==> src/rtl/out_port_fifo_if.sv <==
// Handshake and data bundle between the NibblER decode/bus side, the output FIFO
// and its downstream consumer.
interface out_port_fifo_if #(
    parameter int DEPTH = 4
);
    localparam int CW = $clog2(DEPTH) + 1;

    logic          loadOut;
    logic [3:0]    D;
    logic          out_ready;
    logic          clr_ovf;
    logic          out_valid;
    logic [3:0]    out_nibble;
    logic          full;
    logic          empty;
    logic [CW-1:0] count;
    logic          overflow;

    modport master (
        output loadOut, D, out_ready, clr_ovf,
        input  out_valid, out_nibble, full, empty, count, overflow
    );

    modport slave (
        input  loadOut, D, out_ready, clr_ovf,
        output out_valid, out_nibble, full, empty, count, overflow
    );
endinterface

==> src/rtl/out_port_fifo.sv <==
// Buffered CPU output port: captures bus nibbles on loadOut into a first-word
// fall-through FIFO, drains them over valid/ready, and flags dropped pushes.
module out_port_fifo #(
    parameter int DEPTH = 4
) (
    input logic            clk,
    input logic            reset,
    out_port_fifo_if.slave bus
);
    localparam int AW = $clog2(DEPTH);
    localparam int CW = AW + 1;

    logic [3:0]    mem [DEPTH];
    logic [AW-1:0] wr_ptr;
    logic [AW-1:0] rd_ptr;
    logic [CW-1:0] count_q;
    logic          overflow_q;

    logic full_w;
    logic empty_w;
    logic pop;
    logic push;
    logic drop;

    assign empty_w = (count_q == '0);
    assign full_w  = (count_q == CW'(DEPTH));

    // A pop frees a slot in the same cycle, so a full FIFO can still accept a push.
    assign pop  = !empty_w && bus.out_ready;
    assign push = bus.loadOut && (!full_w || pop);
    assign drop = bus.loadOut && full_w && !pop;

    always_ff @(posedge clk) begin
        if (!reset && push) begin
            mem[wr_ptr] <= bus.D;
        end
    end

    always_ff @(posedge clk) begin
        if (reset) begin
            wr_ptr     <= '0;
            rd_ptr     <= '0;
            count_q    <= '0;
            overflow_q <= 1'b0;
        end else begin
            if (push) begin
                wr_ptr <= wr_ptr + AW'(1);
            end
            if (pop) begin
                rd_ptr <= rd_ptr + AW'(1);
            end
            case ({push, pop})
                2'b10:   count_q <= count_q + CW'(1);
                2'b01:   count_q <= count_q - CW'(1);
                default: count_q <= count_q;
            endcase
            // A drop in the same cycle as a clear must leave the flag set.
            if (drop) begin
                overflow_q <= 1'b1;
            end else if (bus.clr_ovf) begin
                overflow_q <= 1'b0;
            end
        end
    end

    assign bus.out_valid  = !empty_w;
    assign bus.out_nibble = empty_w ? 4'b0000 : mem[rd_ptr];
    assign bus.full       = full_w;
    assign bus.empty      = empty_w;
    assign bus.count      = count_q;
    assign bus.overflow   = overflow_q;
endmodule

==> src/flat_wrapper.sv <==
// flat-port wrapper written by rule: the top's interface ports become plain ports
module out_port_fifo_flat 
#(
    parameter int DEPTH = 4
)
  (clk, reset, bus_loadOut, bus_D, bus_out_ready, bus_clr_ovf, bus_out_valid, bus_out_nibble, bus_full, bus_empty, bus_count, bus_overflow);
  out_port_fifo_if #(.DEPTH(DEPTH)) bus_i ();
  input logic clk;
  input logic reset;
  input wire logic [$bits(bus_i.loadOut)-1:0] bus_loadOut;
  input wire logic [$bits(bus_i.D)-1:0] bus_D;
  input wire logic [$bits(bus_i.out_ready)-1:0] bus_out_ready;
  input wire logic [$bits(bus_i.clr_ovf)-1:0] bus_clr_ovf;
  output wire logic [$bits(bus_i.out_valid)-1:0] bus_out_valid;
  output wire logic [$bits(bus_i.out_nibble)-1:0] bus_out_nibble;
  output wire logic [$bits(bus_i.full)-1:0] bus_full;
  output wire logic [$bits(bus_i.empty)-1:0] bus_empty;
  output wire logic [$bits(bus_i.count)-1:0] bus_count;
  output wire logic [$bits(bus_i.overflow)-1:0] bus_overflow;
  assign bus_i.loadOut = bus_loadOut;
  assign bus_i.D = bus_D;
  assign bus_i.out_ready = bus_out_ready;
  assign bus_i.clr_ovf = bus_clr_ovf;
  assign bus_out_valid = bus_i.out_valid;
  assign bus_out_nibble = bus_i.out_nibble;
  assign bus_full = bus_i.full;
  assign bus_empty = bus_i.empty;
  assign bus_count = bus_i.count;
  assign bus_overflow = bus_i.overflow;
  out_port_fifo #(.DEPTH(DEPTH)) u_core (.clk(clk), .reset(reset), .bus(bus_i));
endmodule
==> config.mk <==
export PLATFORM = ihp-sg13g2
export DESIGN_NAME = out_port_fifo_flat
export DESIGN_NICKNAME = d
export VERILOG_FILES = /design/src/rtl/out_port_fifo_if.sv /design/src/rtl/out_port_fifo.sv /design/src/flat_wrapper.sv
export SDC_FILE = /design/constraint.sdc
export NUM_CORES = 1
export LEC_CHECK = 0
export BUFFER_PORTS_ARGS = -buffer_cell sg13g2_buf_2
export CAP_MARGIN = 15
export CORE_AREA = 20 20 87 90
export DETAILED_ROUTE_END_ITERATION = 7
export DIE_AREA = 0 0 107 110
export PLACE_DENSITY = 0.77
export SYNTH_ARGS = -nofsm -noshare
export SYNTH_HDL_FRONTEND = slang
export SYNTH_SLANG_ARGS = --single-unit
==> constraint.sdc <==
create_clock -name clk -period 1.8 [get_ports clk]
set_input_delay 0.18 -clock clk [delete_from_list [all_inputs] [get_ports clk]]
set_output_delay 0.18 -clock clk [all_outputs]
set_load 0.03 [all_outputs]
==> results of run 1 <==
[per-stage QoR]
| stage | hold WS [ps] | setup slack, ps |
|---|---|---|
| floorplan | 299 | 390 |
| global placement | 309 | 665 |
| detailed placement | 314 | 650 |
| CTS | 178 | 575 |
| global route | 164 | 461 |
| finish | 187 | 589 |
[critical path, cell delays in order, from the launching register on]
cell and delay [ps]:
dfrbpq_1 260, nor3_1 180, inv_1 170, and2_1 110, buf_2 110
[cell usage after synthesis, drive strengths merged (3+ instances only)]
library cell  number  area [µm²]
mux2              18         327
buf                5        85.3
dfrbpq            26        1270
and2               4        36.3
nor2b              5        45.4
nand2              3        21.8
xor2               3        43.5
a21oi              3        27.2
nor2               9        65.3
o21ai              3        27.2
mux4               4         152
inv                3        16.3
[power by group]
| part | switching (mW) | internal [mW] |
|---|---|---|
| registers | 0.0445 | 0.918 |
| logic | 0.0732 | 0.102 |
| clock network | 0.115 | 0.0593 |
| total | 0.233 | 1.08 |
[area by class of cell]
cell class,instances,area share
multi-input combinational,69,0.353
clock buffer,5,0.0169
sequential,26,0.475
clock inverter,2,0.00406
timing repair buffer,23,0.0751
tie,26,0.0703
inverter,3,0.00609
[layer usage]
| metal | share of wire | vias to the layer above |
|---|---|---|
| Metal5 | 0 | - |
| Metal4 | 0.0055 | 0 |
| Metal3 | 0.45 | 14 |
| Metal2 | 0.55 | 398 |
| Metal1 | - | 463 |
[cell families after synthesis]
kind of cell	synth area share
simple gates	0.143
flops	0.547
mux	0.206
compound gates	0.0327
buf+inv	0.0436
xor+xnor	0.0249
other cells	0.00312
[state kept, by name, summed over array words and instances (netlist names), named ones only]
signal / cells
u_core.bus.overflow: 1
u_core.rd_ptr: 2
u_core.wr_ptr: 2
u_core.bus.count: 3
u_core.mem: 16
[worst min-delay path by stage]
| stage | slack (ps) | endpoint |
|---|---|---|
| final | 190 | u_core.mem[2][0]$_DFFE_PP_ |
| after global routing | 160 | u_core.mem[2][0]$_DFFE_PP_ |
| after CTS | 180 | u_core.mem[2][0]$_DFFE_PP_ |
| after detailed placement | 310 | u_core.mem[2][0]$_DFFE_PP_ |
| after global placement | 310 | u_core.mem[3][2]$_DFFE_PP_ |
| after floorplan | 300 | u_core.mem[0][0]$_DFFE_PP_ |
==> key figures, run 1 <==
STA
  • Worst rel slew slack: 0.831
  • Final Hold Viols: 0
  • TNS Setup: 0 ps
  • Final Max Tran Viols: 0
  • Min cycle time layout: 1210 ps
  • Final number of setup-violating endpoints: 0
  • Max-fanout violation count: 0
  • Fmax: 825 MHz
  • Slew @ Worst Pin: 424 ps
  • Clk_skew: 4.37 ps
  • Period utilization: 0.673
  • RSZ-0062 raised after global routing: false

Worst setup path
  • Reg-to-reg critical path startpoint: u_core.bus.count[2]$_SDFFE_PP0P_
  • Reg2reg path depth: 4
  • FF-to-FF setup slack: 660 ps
  • Arrival @ worst endpoint: 1030 ps
  • Setup crit end: bus_out_nibble[3]
  • Critical path peak fanout: 8
  • CP Class: flop to primary output
  • Reg-to-reg endpoint: u_core.mem[1][3]$_DFFE_PP_
  • CP Launch Type: flop
  • CP required: 1620 ps
  • Endpoint class of the critical path: primary output
  • CP startpoint: u_core.bus.count[2]$_SDFFE_PP0P_

CTS
  • CTS tree: done
  • Post-CTS Setup Bufs: 0
  • H-tree levels: 2
  • Number of gates resized after cts: 0
  • CTS Root Buffer Type: buf_2
  • Clk buf depth: 2
  • CTS buffer count: 5
  • Insertion delay to the later sink of the worst-skew pair: 200 ps
  • CTS Hold Buffers Added: 0
  • Clk sinks: 26
  • Reg clk slew, reported paths: 80 ps

Drt
  • Post-Route WL: 3670 µm
  • Metal3 routed WL: 1640 µm
  • Post-DR wirelength/cell: 23.8 µm
  • DR pass1 iterations: 4
  • Drt via density: 5.68
  • Wire length on Metal4: 20 µm
  • Vias: 875
  • Antenna viol nets, final: 0
  • Post-route DRC: 0
  • Wire length on Metal2: 2000 µm
  • DRT iter0 DRCs: 39

Min path
  • Worst min path class: primary input to flop
  • Worst Hold Depth: 2
  • Hold path start: bus_D[0]

Logic synthesis
  • FF+latch count, synth: 26
  • Synthesized cell area: 2330 µm²
  • Yosys cell types: 27
  • YS warnings: 1
  • Syn_area_per_cell: 22.4 µm²
  • Seq/Total Area, Yosys: 0.547
  • Most used DFF post-synth: dfrbpq_1
  • Syn Inst Count: 104

Layout
  • Fillers: 229
  • Final Util: 0.626
  • Share of layout cells above drive strength 1: 0.169
  • Area Growth Syn to Fin: 15.2%
  • Most frequent cells in the layout: dfrbpq_1 (26), tiehi (26), buf_2 (24), mux2_1 (18), nor2_1 (9)
  • ANT cells: 0
  • Post-route cell area: 2680 µm²
  • Area of the multi-input gates: 947 µm²
  • Layout Cells excl Fill: 154
  • Reg area: 1270 µm²
  • Post-layout nets: 163

Floorplan
  • # rows: 17
  • Tapcell count: 0
  • Die H: 110 µm
  • Starting density of the core: 0.543
  • Core area: 4290 µm²
  • Die area: 11800 µm²
  • Ports: 20
  • Die X: 107 µm

Global route
  • Largest net degree at the start of global routing: 9
  • Number of global-route vias before repair: 966
  • Routing usage on Metal4: 0
  • Metal3 Usage GRT: 0.0796
  • GRT Util Overall: 0.0487
  • GR peak layer: Metal2
  • Metal2 Usage GRT: 0.119
  • Global-route wire length before repair: 6290 µm
  • Initial antenna violation count: 0
  • GRT overflow: 0

Power
  • Pwr dens: 489 nW/µm²
  • Overall power: 1.31 mW
  • Peak VDD IR: 2350 µV
  • Leakage: 110 nW

Placement
  • Number of port buffers: 19
  • Placed Cells: 147
  • DP Area: 2630 µm²
  • Final GP Congestion: 0.493
  • HPWL after DPL: 2940 µm

Outcome
  • Status: finished clean

Flow run
  • MaxCap Viol Count: 0
No activity file was read; power rests on OpenSTA's default activity.
==> run 2, diff against run 1 <==
==> constraint.sdc (replaced) <==
create_clock -name clk -period 1.3 [get_ports clk]
set_input_delay 0.13 -clock clk [delete_from_list [all_inputs] [get_ports clk]]
set_output_delay 0.13 -clock clk [all_outputs]
set_load 0.03 [all_outputs]
==> run 2 against run 1 <==
Compared with the run above:
- clock power increased by 42%
- setup slack got worse by 450 ps
- cell area increased by 0.34%
- global-route usage decreased by 0.57 points
- combinational power increased by 36%
- critical path type is now flop to flop
- register-to-register slack got worse by 520 ps
- critical path depth unchanged
- utilization increased by 0.21 points
- clock-buffer cell count unchanged
- first-iteration DRC count decreased by 5.1%
- wire length decreased by 7.3%
- clock skew decreased by 1.1 ps
==> key figures, run 2 (synthesis results as in run 1) <==
Drt
  • Drt via density: 5.34
  • Post-Route WL: 3400 µm
  • Metal3 routed WL: 1410 µm
  • Vias: 822
  • Wire length on Metal2: 1980 µm
  • Antenna viol nets, final: 0
  • Wire length on Metal4: 13 µm
  • Post-DR wirelength/cell: 22.1 µm
  • Post-route DRC: 0
  • DR pass1 iterations: 4
  • DRT iter0 DRCs: 37

Floorplan
  • Die area: 11800 µm²
  • Die H: 110 µm
  • Core area: 4290 µm²
  • Die X: 107 µm
  • # rows: 17
  • Ports: 20
  • Tapcell count: 0
  • Starting density of the core: 0.543

Worst setup path
  • Reg-to-reg critical path startpoint: u_core.bus.count[2]$_SDFFE_PP0P_
  • CP required: 1400 ps
  • CP Class: flop to flop
  • CP cell instances: nand2b_2 > o21ai_1 > or4_1 > mux2_1
  • Arrival @ worst endpoint: 1260 ps
  • FF-to-FF setup slack: 140 ps
  • Crit-path slowest cell: dfrbpq_1
  • Critical path peak fanout: 8
  • Reg-to-reg endpoint: u_core.mem[1][3]$_DFFE_PP_
  • Reg2reg path depth: 4
  • CP Launch Type: flop
  • Endpoint class of the critical path: flop
  • Slowest cell delay on critical path: 290 ps

CTS
  • CTS buffer count: 5
  • CTS Root Buffer Type: buf_2
  • CTS Hold Buffers Added: 0
  • Clk sinks: 26
  • Reg clk slew, reported paths: 80 ps
  • H-tree levels: 2
  • Clk buf depth: 2
  • Number of gates resized after cts: 0
  • CTS tree: done
  • Insertion delay to the later sink of the worst-skew pair: 200 ps
  • Post-CTS Setup Bufs: 0

STA
  • Fmax: 862 MHz
  • Final Hold Viols: 0
  • RSZ-0062 raised after global routing: false
  • Final Max Tran Viols: 0
  • Min cycle time layout: 1160 ps
  • Max-fanout violation count: 0
  • Worst rel slew slack: 0.852
  • Clk_skew: 3.25 ps
  • Hold_ws: 130 ps
  • Slew @ Worst Pin: 370 ps
  • TNS Setup: 0 ps
  • Period utilization: 0.893
  • Final number of setup-violating endpoints: 0

Layout
  • Fillers: 234
  • Area Growth Syn to Fin: 15.6%
  • ANT cells: 0
  • Layout Cells excl Fill: 154
  • Most flops, register: u_core.mem
  • Max reg flops: 16
  • Reg area: 1270 µm²
  • Area of the multi-input gates: 954 µm²
  • Post-layout nets: 163
  • Share of layout cells above drive strength 1: 0.182
  • Most frequent cells in the layout: dfrbpq_1 (26), tiehi (26), buf_2 (24), mux2_1 (18), nor2_1 (9)

Power
  • Pwr dens: 674 nW/µm²
  • Peak VDD IR: 4730 µV
  • Overall power: 1.81 mW
  • Leakage: 109 nW

Flow run
  • MaxCap Viol Count: 0

Global route
  • Global-route wire length before repair: 5360 µm
  • GRT Util Overall: 0.0430
  • Initial antenna violation count: 0
  • GRT overflow: 0
  • Number of global-route vias before repair: 852
  • Largest net degree at the start of global routing: 9

Min path
  • Hold EP: u_core.mem[0][3]$_DFFE_PP_
  • Worst Hold Depth: 2
  • Hold path start: bus_D[3]
  • Worst min path class: primary input to flop

Placement
  • HPWL after DPL: 2660 µm
  • Final GP Congestion: 0.471
  • Number of port buffers: 19
  • Placed Cells: 147

Outcome
  • Status: finished clean
==> run 2: routing by layer <==
metal / track usage / share of wire / up-vias
Metal3: 0.0640 / 0.41 / 6
Metal4: 0 / 0.0038 / 0
Metal2: 0.113 / 0.58 / 352
Metal5: 0 / 0 / -
Metal1: - / - / 464
==> run 2: cell type report <==
type	count	share of cell area
Sequential cell	26	0.473
Clock inverter	2	0.00404
Tie cell	26	0.0701
Inverter	3	0.00674
Timing Repair Buffer	23	0.0748
Multi-Input combinational cell	69	0.354
Clock buffer	5	0.0168
==> run 2: critical path, delay by kind of cell (launching register included) <==
kind	cells	cell delay, ps
and+or+nand+nor	2	330
DFF	1	290
AOI/OAI and AO/OA	1	230
muxes	1	200
==> run 2: worst max path at each step <==
stage	slack (ps)	to	start
3_3_place_gp	180	u_core.mem[1][3]$_DFFE_PP_	u_core.bus.count[2]$_SDFFE_PP0P_
4_1_cts	130	u_core.mem[1][3]$_DFFE_PP_	u_core.bus.count[2]$_SDFFE_PP0P_
3_5_place_dp	160	u_core.mem[1][3]$_DFFE_PP_	u_core.bus.count[2]$_SDFFE_PP0P_
2_1_floorplan	150	u_core.mem[1][0]$_DFFE_PP_	u_core.bus.count[0]$_SDFFE_PP0P_
6_report	140	u_core.mem[1][3]$_DFFE_PP_	u_core.bus.count[2]$_SDFFE_PP0P_
5_1_grt	50	u_core.mem[1][3]$_DFFE_PP_	u_core.bus.count[2]$_SDFFE_PP0P_
==> run 2: where the power goes <==
group / switching (mW) / internal [mW]
sequential: 0.0567 / 1.27
clock: 0.166 / 0.0822
combinational: 0.0969 / 0.143
==> run 2: through the flow <==
step | util | setup WS [ps] | area, µm²
final | 0.628 | 140 | 2690
after global routing | 0.628 | 50.9 | 2690
after CTS | 0.628 | 132 | 2690
after detailed placement | 0.615 | 158 | 2640
after global placement | 0.615 | 182 | 2640
after floorplan | - | 148 | 2520
==> run 3, diff against run 2 <==
--- a/config.mk
+++ b/config.mk
@@ -8,8 +8,11 @@
 export BUFFER_PORTS_ARGS = -buffer_cell sg13g2_buf_2
 export CAP_MARGIN = 15
 export CORE_AREA = 20 20 87 90
+export CTS_BUF_LIST = sg13g2_buf_8
+export CTS_CLUSTER_DIAMETER = 30
 export DETAILED_ROUTE_END_ITERATION = 7
 export DIE_AREA = 0 0 107 110
+export GPL_TIMING_DRIVEN = 0
 export PLACE_DENSITY = 0.77
 export SYNTH_ARGS = -nofsm -noshare
 export SYNTH_HDL_FRONTEND = slang
==> run 3 against run 2 <==
Compared with the run above:
- global-route usage is 0.64 points higher
- combinational power up 10%
- via count grew 9.2%
- sequential share of layout area decreased by 3.5 points
- utilization up 5.0 points
- clock power is 92% higher
- flip-flop and latch count did not move
- clock-buffer cell count is the same
- clock skew is 1.1 ps lower
- critical path depth up 3
- setup slack got worse by 8.0 ps
- die area is the same
- largest power group unchanged
==> key figures, run 3 (synthesis results as in run 1) <==
Layout
  • Post-layout nets: 172
  • Layout Cells excl Fill: 163
  • ANT cells: 0
  • Share of layout cells above drive strength 1: 0.221
  • Fillers: 202
  • Most frequent cells in the layout: dfrbpq_1 (26), tiehi (26), buf_2 (21), mux2_1 (18), nor2_1 (9)
  • Area Growth Syn to Fin: 24.7%
  • Post-route cell area: 2900 µm²
  • Reg area: 1270 µm²
  • Most flops, register: u_core.mem
  • Max reg flops: 16
  • Final Util: 0.678
  • Area of the multi-input gates: 954 µm²

Power
  • Internal Power: 1.73 mW
  • Pwr dens: 713 nW/µm²
  • Leakage: 105 nW
  • Clock share of power: 0.229
  • Switching part of the total power: 0.166
  • Register share of total power: 0.643
  • Peak VDD IR: 2940 µV
  • Psw: 0.343 mW
  • Combinational Power Share: 0.127
  • Overall power: 2.07 mW

Flow run
  • MaxCap Viol Count: 0

Drt
  • Wire length on Metal2: 2130 µm
  • DRT iter0 DRCs: 39
  • Vias: 898
  • Wire length on Metal4: 94 µm
  • Drt via density: 5.51
  • Post-route DRC: 0
  • Post-DR wirelength/cell: 22.6 µm
  • Antenna viol nets, final: 0
  • Post-Route WL: 3690 µm
  • DR pass1 iterations: 4
  • Metal3 routed WL: 1470 µm

CTS
  • CTS Root Buffer Type: buf_8
  • CTS Hold Buffers Added: 0
  • Clk buf depth: 2
  • Clk sinks: 26
  • CTS buffer count: 5
  • Insertion delay to the later sink of the worst-skew pair: 140 ps
  • H-tree levels: 2
  • Reg clk slew, reported paths: 30 ps
  • CTS tree: done

Placement
  • Number of port buffers: 19
  • DP Area: 2710 µm²
  • Final GP Congestion: 0.471
  • Pre-CTS setup slack: -51.2 ps
  • Placed Cells: 151
  • HPWL after DPL: 2720 µm

STA
  • Fmax: 856 MHz
  • Period utilization: 0.899
  • Final Max Tran Viols: 0
  • RSZ-0062 raised after global routing: false
  • Slew @ Worst Pin: 227 ps
  • Setup WS post-layout: 132 ps
  • Final number of setup-violating endpoints: 0
  • Final Hold Viols: 0
  • Min cycle time layout: 1170 ps
  • Worst rel slew slack: 0.910
  • Clk_skew: 2.14 ps
  • Max-fanout violation count: 0

Global route
  • Number of global-route vias before repair: 965
  • GRT Util Overall: 0.0494
  • GRT overflow: 0
  • Largest net degree at the start of global routing: 9
  • Global-route wire length before repair: 6120 µm
  • Initial antenna violation count: 0

Worst setup path
  • CP startpoint: u_core.bus.count[1]$_SDFFE_PP0P_
  • Slowest cell delay on critical path: 190 ps
  • CP Launch Type: flop
  • CP Class: flop to flop
  • CP required: 1330 ps
  • Endpoint class of the critical path: flop
  • Reg-to-reg critical path startpoint: u_core.bus.count[1]$_SDFFE_PP0P_
  • Most used cell, CP: buf_8
  • CP cell instances: buf_8 > buf_2 > or2_1 > o21ai_1 > or4_1 > buf_8 > mux2_1
  • Crit-path slowest cell: dfrbpq_1
  • Arrival @ worst endpoint: 1190 ps
  • Critical path peak fanout: 8

Floorplan
  • Ports: 20
  • # rows: 17
  • Die H: 110 µm
  • Core area: 4290 µm²
  • Starting density of the core: 0.543
  • Die area: 11800 µm²
  • Die X: 107 µm
  • Tapcell count: 0

Min path
  • Hold path start: bus_D[2]
  • Worst min path class: primary input to flop

Outcome
  • Status: finished clean
run 3: changes by cell type in the layout (fill, tap and decap cells not counted):
cell / delta
buf_1: +1
buf_2: -3
buf_4: +3
buf_8: +8
run 3: timing repair:
action / in CTS / in global routing
setup buffers: 3 / 2
endpoints found under the hold margin: 0 / 0
gates resized for setup: 1 / 2
pin swaps: 2 / 2
setup endpoints to repair: 16 / 8
run 3: critical path, delay by kind of cell, from the launching register on:
| kind | cells | cell delay, ps |
|---|---|---|
| AOI/OAI and AO/OA | 1 | 160 |
| buffers and inverters | 3 | 270 |
| DFF | 1 | 190 |
| muxes | 1 | 150 |
| and+or+nand+nor | 2 | 270 |
run 3: power by group through the flow:
stage / clock network (mW) / registers [mW] / logic, mW
after global routing: 0.515 / 1.35 / 0.288
after global placement: 0 / 1.34 / 0.248
after CTS: 0.483 / 1.33 / 0.263
final: 0.475 / 1.33 / 0.264
after detailed placement: 0 / 1.34 / 0.257
after floorplan: 0 / 1.33 / 0.198
run 3: per-layer routing:
layer | up-vias | share of wire | global-route usage
Metal1 | 482 | - | -
Metal2 | 380 | 0.58 | 0.127
Metal3 | 36 | 0.40 | 0.0758
Metal4 | 0 | 0.025 | 0
Metal5 | - | 0 | 0
run 3: stage by stage:
stage	TNS, ps	hold WS, ps
after global placement	0	308
final	0	200
after CTS	0	196
after floorplan	0	259
after global routing	0	194
after detailed placement	-501	311
run 3: path summary, 6_finish.rpt:
kind                                endpoint  slack [ps]  depth (start not counted)
hold / removal    u_core.mem[3][2]$_DFFE_PP_         200                          2
setup reg to reg  u_core.mem[1][3]$_DFFE_PP_         130                          7
setup / recovery  u_core.mem[1][3]$_DFFE_PP_         130                          7
hold reg to reg   u_core.mem[3][2]$_DFFE_PP_         320                          1
run 3: layout make-up:
class / count / area share
Timing Repair Buffer: 27 / 0.0881
Inverter: 3 / 0.00625
Buffer: 5 / 0.0294
Clock inverter: 2 / 0.00375
Tie cell: 26 / 0.0650
Clock buffer: 5 / 0.0406
Sequential cell: 26 / 0.438
Multi-Input combinational cell: 69 / 0.329
